`src/rtl/dest_tag_queue_mc.sv`:
```
// dest_tag_queue_mc: per-channel return-destination queues ({tag,dst,vc}) between request and reply NoC translators.
// Ports: clk/preset_full (async active-high reset); push side i_ch_in/i_dst_in/i_vc_in/i_tag_in/i_valid_in with
// per-channel i_ready_out (not almost full); pop/peek side o_rd_ch_in/o_valid_in with show-ahead head data
// o_dst_out/o_vc_out/o_tag_out; per-channel o_empty_out and packed o_count_out; sticky o_overflow_out/o_underflow_out.
module dest_tag_queue_mc #(
  parameter int ADDRESS_WIDTH    = 4,
  parameter int VC_ADDRESS_WIDTH = 1,
  parameter int WIDTH_TAG        = 8,
  parameter int DEPTH            = 12,
  parameter int NUM_CH           = 2,
  parameter int AFULL_MARGIN     = 2,
  parameter bit OVF_FATAL        = 1'b1,
  localparam int CH_W  = NUM_CH > 1 ? $clog2(NUM_CH) : 1,
  localparam int CNT_W = $clog2(DEPTH + 1)
) (
  input  logic                        clk,
  input  logic                        preset_full,
  input  logic [CH_W-1:0]             i_ch_in,
  input  logic [ADDRESS_WIDTH-1:0]    i_dst_in,
  input  logic [VC_ADDRESS_WIDTH-1:0] i_vc_in,
  input  logic [WIDTH_TAG-1:0]        i_tag_in,
  input  logic                        i_valid_in,
  output logic [NUM_CH-1:0]           i_ready_out,
  input  logic [CH_W-1:0]             o_rd_ch_in,
  input  logic                        o_valid_in,
  output logic [ADDRESS_WIDTH-1:0]    o_dst_out,
  output logic [VC_ADDRESS_WIDTH-1:0] o_vc_out,
  output logic [WIDTH_TAG-1:0]        o_tag_out,
  output logic [NUM_CH-1:0]           o_empty_out,
  output logic [NUM_CH*CNT_W-1:0]     o_count_out,
  output logic                        o_overflow_out,
  output logic                        o_underflow_out
);
  localparam int PTR_W = $clog2(DEPTH);
  localparam int W     = WIDTH_TAG + ADDRESS_WIDTH + VC_ADDRESS_WIDTH;
  logic [W-1:0]     mem_q    [NUM_CH][DEPTH];
  logic [PTR_W-1:0] rd_ptr_q [NUM_CH];
  logic [PTR_W-1:0] rd_ptr_d [NUM_CH];
  logic [PTR_W-1:0] wr_ptr_q [NUM_CH];
  logic [PTR_W-1:0] wr_ptr_d [NUM_CH];
  logic [CNT_W-1:0] count_q  [NUM_CH];
  logic [CNT_W-1:0] count_d  [NUM_CH];
  logic             ovf_q, ovf_d, unf_q, unf_d, ovf_now, unf_now;
  logic [NUM_CH-1:0] push_acc, pop_acc;
  logic [W-1:0]     head;
  function automatic logic [PTR_W-1:0] inc(input logic [PTR_W-1:0] p);
    return p == PTR_W'(DEPTH - 1) ? '0 : p + 1'b1;
  endfunction
  // A push into a full channel is still accepted when the same channel pops this cycle.
  // An out-of-range channel select matches no channel, so it falls out as overflow/underflow.
  always_comb begin
    for (int c = 0; c < NUM_CH; c++) begin
      pop_acc[c]  = o_valid_in && int'(o_rd_ch_in) == c && count_q[c] != '0;
      push_acc[c] = i_valid_in && int'(i_ch_in) == c && (count_q[c] != CNT_W'(DEPTH) || pop_acc[c]);
      rd_ptr_d[c] = pop_acc[c] ? inc(rd_ptr_q[c]) : rd_ptr_q[c];
      wr_ptr_d[c] = push_acc[c] ? inc(wr_ptr_q[c]) : wr_ptr_q[c];
      count_d[c]  = count_q[c] + CNT_W'(push_acc[c]) - CNT_W'(pop_acc[c]);
    end
    ovf_now = i_valid_in && !(|push_acc);
    unf_now = o_valid_in && !(|pop_acc);
    ovf_d   = ovf_q | ovf_now;
    unf_d   = unf_q | unf_now;
  end
  always_ff @(posedge clk or posedge preset_full) begin
    if (preset_full) begin
      for (int c = 0; c < NUM_CH; c++) begin
        rd_ptr_q[c] <= '0;
        wr_ptr_q[c] <= '0;
        count_q[c]  <= '0;
      end
      ovf_q <= 1'b0;
      unf_q <= 1'b0;
    end else begin
      for (int c = 0; c < NUM_CH; c++) begin
        rd_ptr_q[c] <= rd_ptr_d[c];
        wr_ptr_q[c] <= wr_ptr_d[c];
        count_q[c]  <= count_d[c];
      end
      ovf_q <= ovf_d;
      unf_q <= unf_d;
    end
  end
  // Storage is not reset; stale entries are never observable because reads are gated by count.
  always_ff @(posedge clk) begin
    for (int c = 0; c < NUM_CH; c++)
      if (push_acc[c]) mem_q[c][wr_ptr_q[c]] <= {i_tag_in, i_dst_in, i_vc_in};
  end
  always_comb begin
    o_count_out = '0;
    o_empty_out = '0;
    i_ready_out = '0;
    head        = '0;
    for (int c = 0; c < NUM_CH; c++) begin
      o_count_out[c*CNT_W +: CNT_W] = count_q[c];
      o_empty_out[c] = count_q[c] == '0;
      i_ready_out[c] = count_q[c] < CNT_W'(DEPTH - AFULL_MARGIN);
      if (int'(o_rd_ch_in) == c && count_q[c] != '0) head = mem_q[c][rd_ptr_q[c]];
    end
  end
  assign {o_tag_out, o_dst_out, o_vc_out} = head;
  assign o_overflow_out  = ovf_q;
  assign o_underflow_out = unf_q;
  // An overflow means DEPTH is undersized for the slave's outstanding-reply latency.
  assert property (@(posedge clk) disable iff (preset_full) !(OVF_FATAL && ovf_now))
    else $fatal(1, "dest_tag_queue_mc: push overflow, DEPTH too small for slave latency");
endmodule

```
`config.mk`:
```
export PLATFORM = ihp-sg13g2
export DESIGN_NAME = dest_tag_queue_mc
export DESIGN_NICKNAME = d
export VERILOG_FILES = /design/src/rtl/dest_tag_queue_mc.sv
export SDC_FILE = /design/constraint.sdc
export NUM_CORES = 1
export LEC_CHECK = 0
export BUFFER_PORTS_ARGS = -buffer_cell sg13g2_buf_2
export CORE_MARGIN = 24
export CORE_UTILIZATION = 55
export CTS_CLUSTER_SIZE = 7
export DETAILED_ROUTE_END_ITERATION = 12
export PLACE_DENSITY = 0.78
export SLEW_MARGIN = 20
export SYNTH_ARGS = -nofsm -noshare
export SYNTH_HDL_FRONTEND = slang
export SYNTH_SLANG_ARGS = --single-unit
export TNS_END_PERCENT = 1
```
`constraint.sdc`:
```
create_clock -name clk -period 1.1 [get_ports clk]
set_input_delay 0.11 -clock clk [delete_from_list [all_inputs] [get_ports clk]]
set_output_delay 0.11 -clock clk [all_outputs]
set_load 0.1 [all_outputs]
```
# After elaboration in Yosys (flattened, before gate mapping)
# Memories as Yosys holds them, arrays and structs flattened.
# Index checks and enable logic that the tools add are counted.
# totals
word_cells	87
ramBits	312
romBits	0
regBits	26
output_inout_bits	27
mem_count	1
latch_bits	0
# memory_table
memory	depth	width	read_ports	rd_clocked_by_memory_dff	write_ports	line_no	rtl
mem_q	2	156	2	0	1	36	logic [W-1:0] mem_q [NUM_CH][DEPTH];
# classes
n_shift	0
eq_ne	6
bitwise_logic	8
add_sub_neg	8
n_lt_le_gt_ge	8
n_mux	23
n_reduce_logical	25
div	0
mul	0
# op_table
op	n
$mux 156	4
$reduce_or 156->1	1
$bmux 13 s4	2
$demux 13 s4	2
$mux 13	8
$ge 5x5->1 const B	4
$not 4->5	4
$add 4x1->4 const B	4
$eq 4x4->1 const B	4
$mux 4	4
$logic_and 1x1->1	14
$lt 5x1->1 const B	2
$add 4x1->4	2
$logic_not 4->1	2
$lt 4x4->1 const B	2
$ne 4x4->1 const B	2
$reduce_bool 4->1	2
$sub 4x1->4	2
$reduce_or 2->1	2
$mux 1	3
$logic_not 1->1	2
$logic_or 1x1->1	2
$not 1->1	2
$or 1x1->1	2

# Logic depth before layout (Yosys ltp)
# Gate-level depths: netlist of the first run.
# depth
depth_word	9
ltp_mapped	9
depth_no_buf	5

# Worst setup path before layout of the first run
# Ideal clock, no wire load.
# synth_timing
kind	register -> output
start	register count_q (netlist bit o_count_out[4])
end	output o_tag_out[3]
n_path_buf	2
stages_incl_launch_ff	8
arrival_time_ps	2630
path_slack_ps	-1640
cell_sequence	dfrbpq_1 -> buf_8 -> nor4_2 -> nor2_1 -> and2_1 -> buf_2 -> a22oi_1 -> nand3_1
# synth_via
elab_chain_len	3
# synth_rtl
item	line_no	rtl
start: declaration	41	logic [CNT_W-1:0] count_q [NUM_CH];
start signal: indexed assignment	77	count_q[c] <= count_d[c];
$reduce_bool 4->1	97	if (int'(o_rd_ch_in) == c && count_q[c] != '0) head = mem_q[c][rd_ptr_q[c]];
$logic_and 1x1->1	97	
$mux 13	97	
end: declaration	28	output logic [WIDTH_TAG-1:0] o_tag_out,
# Every way passes these cells.

# Worst setup path in the final report of the first run
# layout_timing
start	register count_q (netlist bit o_count_out[0])
end	output o_dst_out[1]
# layout_via
elab_chain_len	4
# layout_rtl
item	line_no	rtl
$reduce_bool 4->1	97	
$logic_and 1x1->1	97	
$mux 13 (2 in a row)	97	
end: declaration	26	output logic [ADDRESS_WIDTH-1:0] o_dst_out,
# Every way passes these cells.

==> run summary, run 1 <==
Synth top cells by count: dfrbpq_1 (338), mux2_1 (318), nand2b_1 (104)
GRT Metal2 Usage: 0.224
ranking of synthesized cells by area: dfrbpq_1 (56%), mux2_1 (20%), mux4_1 (4.3%)
Clock transition at path regs: 0.03 ns
Tot Pwr: 57.4 mW
placed wire-length estimate: 39,900 um
Seq/Total Area, Yosys: 0.562
Num Clock Sinks: 338
synthesized instance count: 1,271
Cell Area, Synth: 0.0294 mm^2
placer congestion estimate: 0.496
vias post-DR: 10,900
WL final: 53,500 um
Chip Width: 279 um
# fillers: 2,058
worst slew pin tran: 0.269 ns
Buf/Inv on CP: 2
Worst EP required: 0.99 ns
Die Y: 279 um
P_leak: 1260 nW
reg2reg setup slack: -0.20 ns
row cnt: 60
Seq cells post-synth: 338
# Taps: 0
largest family of logic cells by synthesized area: multiplexers
worst setup margin: -0.586 ns
Max-cap violations: 0
critical path cell sequence: nor4_2 -> buf_2 -> nor2_2 -> and2_2 -> a22oi_1 -> nand3_1 -> buf_16
Most Used Layer, Global Route: Metal2
Finish-stage setup viols: 338
total grt overflow: 0
Core ar.: 0.0525 mm^2
Worst-Skew Late Latency: 0.34 ns
simple-gate share of the synthesized area: 0.0796
Critical Path Source Type: register
Worst Setup End Kind: output pin
Finished Core Util: 0.723
first-pass GRT wire length: 82,700 um
largest net degree at the start of global routing: 9
PwrDens: 1510 mW/mm^2
Hold Path Class: in2reg
Hold Slack: 0.0273 ns
Metal3 Use GR: 0.141
CTS H-tree lvls: 3
Crit-path slowest cell: nand3_1
critical path fanouts, max: 3
1st-pass router iterations: 5
total track usage: 0.0893
failing checks: negative setup slack
post-DR vias/cell: 5.83
max incr delay on CP: 0.26 ns
hold path startpoint: i_dst_in[0]
vias in the first global route: 11,600
maximum VDD drop: 16.3 mV
fin crit period: 1.69 ns
Max Slew Vio Count: 0
FF-to-FF Start: o_count_out[0]
Worst Hold End: mem_q[0][66]
synth warn: 1
CTS tree: built
Worst Setup SP: o_count_out[0]
Post-DRT Antenna Nets: 0
Yosys top cell area share: 0.562
Worst Path Arrival: 1.58 ns
IO Count: 46
Fin. Hold Viols: 0
detailed-route wire length per cell: 28.6 um
# nets final: 1,871
Main synth FF type: dfrbpq_1
Crit Path Category: reg2out
worst reg2reg path endpoint: mem_q[0][127]
initial antenna violation count: 0
Hold Crit Depth: 2
Iteration-0 DRC Markers: 605
number of diodes: 0
PortBufs: 45
cts bufs inserted: 58
post-synthesis xor/xnor area fraction: 0.00641
outcome: finished, violations left
RSZ-0062 raised after global routing: true
max-fanout violation count: 0
Setup Skew: 0.0108 ns
Slew HR: 0.893
top-count cell post-synth: dfrbpq_1
Final Cycle Share: 1.53
GR Util Metal4: 0.00177
Unique masters post-synth: 36
ratio of cells with drive above 1 in the final layout: 0.176
Avg Synthesized Cell Area: 23.2 um^2
CTS root buffer: buf_8
Max Buffers Root-to-Sink: 3
Compound-Gate Fraction of Synth Area: 0.0562
largest area contributor in the netlist: dfrbpq_1
initial cell density of the core: 0.561
max frequency: 593 MHz
drt drc: 0
Area growth syn-to-layout: 28.7%
Worst R2R Path Depth: 8
CP delay by family, top: simple AND/OR/NAND/NOR gates
die area: 0.0781 mm^2
post-synthesis mux area share: 0.239
## cell usage in the layout (no fill, tap or decap), types with 7 or more instances in the layout
master and count:
nor3_1 7, dfrbpq_1 327, nand2_1 18, xnor2_1 7
buf_16 79, tiehi 312, nand3_1 29, nor2_2 13
buf_2 96, buf_1 149, a22oi_1 49, dfrbpq_2 11
o21ai_1 98, nand4_1 17, nor2_1 9, nand2b_1 104
inv_1 12, a221oi_1 9, buf_4 27, buf_8 75
mux4_1 33, nor2b_1 9, mux2_1 318, nand2_2 10
## how the worst max path moves through the flow
stage	endpoint	slack, ns	depth (start not counted)
finish	o_dst_out[1]	-0.59	7
global route	o_tag_out[0]	-0.69	9
floorplan	o_tag_out[3]	-1.41	8
detailed placement	o_dst_out[2]	-0.41	8
CTS	o_tag_out[0]	-0.61	8
global placement	o_dst_out[1]	-0.26	6
## routing by layer
layer / up-vias / part of all wire / wire, um
Metal3: 163 / 0.43 / 22900
Metal1: 5703 / - / -
Metal2: 5023 / 0.55 / 29500
Metal4: 0 / 0.019 / 1020
Metal5: - / 0 / 0
## repair_timing
action,in CTS,in global routing
endpoints found under the hold margin,1,1
setup buffers,4,3
endpoints found under the setup margin,335,348
hold buffers,1,1
pin swaps,28,16
gates resized for setup,61,28
## registers in the layout, summed over array words and instances, names as in the netlist
register         count
mem_q              312
o_count_out          8
rd_ptr_q             8
wr_ptr_q             8
o_overflow_out       1
o_underflow_out      1
## per-stage QoR
stage / setup slack, ns / instances / setup TNS [ns] / area, um^2
floorplan: -1.41 / 1582 / -102.77 / 31700
global placement: -0.258 / 1783 / -31.87 / 34500
detailed placement: -0.413 / 1784 / -41.44 / 34500
CTS: -0.615 / 1865 / -44.24 / 37700
global route: -0.690 / 1868 / -70.06 / 37900
finish: -0.586 / 1868 / -43.39 / 37900
## cell type report
class / count / area (um^2) / share of cell area
flip-flops and latches: 338 / 16600 / 0.437
multi-input cells: 777 / 11300 / 0.297
repair buffers: 352 / 4860 / 0.128
clock buffers: 76 / 2870 / 0.0757
tie cells: 312 / 2260 / 0.0597
inverters: 13 / 72.6 / 0.00191
## power by group
part | total, mW | switching, mW | internal [mW]
Sequential | 26.2 | 2.03 | 24.2
Clock | 12.1 | 3.90 | 8.17
Combinational | 19.1 | 8.70 | 10.4
## cells by family after synthesis
family | after synthesis
muxes | 351
DFF | 338
and+or+nand+nor | 248
AOI/OAI and AO/OA | 165
buffers and inverters | 155
xor gates and xnor gates | 13
other | 1
## worst reg2reg max path: stages, from the launching register on
cell,delay (ns)
dfrbpq_2,0.18
buf_1,0.08
nor2_1,0.09
nand4_1,0.20
buf_2,0.16
nand2_2,0.05
or2_2,0.12
buf_8,0.11
mux2_1,0.17
Power figures use the tool's default switching activity.
==> inputs of run 2 (changes only) <==
Settings changed: CORE_ASPECT_RATIO set to 0.75, CTS_BUF_LIST set to sg13g2_buf_8.
==> run 2 against run 1 <==
  * Hold slack improved by 0.047 ns
  * Critical path depth unchanged
  * Routed wire length increased by 7.0%
  * Via count increased by 0.61%
  * Sequential share of layout area increased by 1.6 points
  * Largest cell class unchanged
  * Maximum frequency decreased by 1.7%
  * Critical path type unchanged
  * The run still ends with negative setup slack unresolved
  * Critical endpoint is now o_tag_out[3]
  * Worst setup slack got worse by 0.029 ns
  * Sequential cell count unchanged
  * Clock power decreased by 37%
  * Non-clock buffer count decreased by 16
==> run summary, run 2 (synthesis gave the netlist of run 1 again) <==
outcome: finished, violations left
failing checks: negative setup slack
Seq. cell area: 0.0166 mm^2
# fillers: 2,184
Hold Path Class: in2reg
max reg flops: 312
first-pass GRT wire length: 86,300 um
Metal2 wire length: 29,300 um
Finish-stage setup viols: 344
largest net degree at the start of global routing: 9
Chip Width: 315 um
vias in the first global route: 11,700
Iteration-0 DRC Markers: 552
worst setup margin: -0.615 ns
placed cell area: 0.0345 mm^2
CTS root buffer: buf_8
Area growth syn-to-layout: 24.1%
Slew HR: 0.865
ratio of cells with drive above 1 in the final layout: 0.177
Finished Core Util: 0.696
placed cell count: 1,768
die area: 0.0783 mm^2
Max Buffers Root-to-Sink: 3
post-DR vias/cell: 5.92
Worst EP required: 0.99 ns
CTS tree: built
placed wire-length estimate: 43,700 um
fin crit period: 1.71 ns
Worst Setup End Kind: output pin
fin cells: 1,851
maximum VDD drop: 50.5 mV
most frequent cells in the layout: dfrbpq_1 (327), mux2_1 (318), tiehi (312)
Crit Path Category: reg2out
Tot Pwr: 53.3 mW
Buf/Inv on CP: 4
Hold Crit Depth: 2
total grt overflow: 0
max incr delay on CP: 0.23 ns
number of diodes: 0
Clock transition at path regs: 0.04 ns
vias post-DR: 11,000
Fin. Hold Viols: 0
Die Y: 248 um
worst slew pin tran: 0.339 ns
initial antenna violation count: 0
pre-CTS WS: -0.402 ns
Multi-input gate area: 0.0113 mm^2
wire length on Metal4: 1250 um
critical path cell sequence: buf_1 -> buf_2 -> buf_2 -> mux4_1 -> a22oi_1 -> nand3_1 -> buf_16
most common cell after layout, fill and taps aside: dfrbpq_1
CP delay by family, top: buffers and inverters
most used cell, CP: buf_2
Core ar.: 0.0525 mm^2
Crit-path slowest cell: nand3_1
Max-cap violations: 0
max-fanout violation count: 0
Worst Path Arrival: 1.60 ns
post-route cell area: 0.0365 mm^2
# Taps: 0
CTS H-tree lvls: 3
WL final: 57,200 um
PortBufs: 45
P_leak: 1300 nW
Worst-Skew Late Latency: 0.31 ns
1st-pass router iterations: 4
row cnt: 52
Max Slew Vio Count: 0
cts bufs inserted: 58
IO Count: 46
Setup Skew: 0.0146 ns
placer congestion estimate: 0.458
Num Clock Sinks: 338
Final Cycle Share: 1.56
# nets final: 1,855
Worst R2R Path Depth: 8
initial cell density of the core: 0.561
routed wl Metal3: 26,700 um
RSZ-0062 raised after global routing: true
Post-DRT Antenna Nets: 0
path length in cells of the critical path: 7
detailed-route wire length per cell: 30.9 um
Critical Path Source Type: register
total track usage: 0.0949
drt drc: 0
critical path fanouts, max: 7
max frequency: 583 MHz
PwrDens: 1460 mW/mm^2
[run 2: cell count changes in the layout (fill, tap and decap cells not counted), sizes merged]
cell	before	now
dlygate4sd3	2	0
buf	426	401
inv	13	23
[run 2: report_power, final]
part | switching (mW) | internal [mW] | total, mW
sequential | 2.02 | 24.2 | 26.2
combinational | 9.10 | 10.4 | 19.5
clock | 3.24 | 4.37 | 7.61
total | 14.4 | 39.0 | 53.3
[run 2: cell type report]
type                            instances  area share
Clock buffer                           65      0.0420
Sequential cell                       338       0.454
Multi-Input combinational cell        777       0.309
Timing Repair Buffer                  336       0.130
Inverter                               13     0.00194
Tie cell                              312      0.0620
Clock inverter                         10     0.00164
[run 2: final timing paths]
path                                      from              to  slack [ns]
worst max-delay path               rd_ptr_q[5]    o_tag_out[3]       -0.61
max in group asynchronous          preset_full  o_count_out[1]        0.67
worst max register to register  o_count_out[6]   mem_q[0][237]       -0.32
min in group asynchronous          preset_full     rd_ptr_q[4]        0.19
worst min register to register  o_overflow_out  o_overflow_out        0.30
worst min-delay path                   i_vc_in    mem_q[0][26]        0.07
[run 2: routing by layer]
| layer | vias up | GRT usage | part of all wire |
|---|---|---|---|
| Metal5 | - | 0 | 0 |
| Metal1 | 5646 | - | - |
| Metal2 | 5097 | 0.221 | 0.51 |
| Metal3 | 212 | 0.163 | 0.47 |
| Metal4 | 0 | 0.00158 | 0.022 |
[run 2: through the flow]
| step | TNS [ns] | hold WS, ns |
|---|---|---|
| after global placement | -54.08 | 0.274 |
| after global routing | -86.83 | 0.0489 |
| after floorplan | -102.77 | 0.297 |
| after detailed placement | -64.26 | 0.289 |
| final | -64.33 | 0.0748 |
| after CTS | -48.95 | 0.0492 |
[run 2: what timing repair did]
item	4_1_cts	5_1_grt
gates resized for setup	57	20
setup buffers	6	2
pin swaps	39	11
hold buffers	0	0
cloned	0	0
setup endpoints to repair	345	354
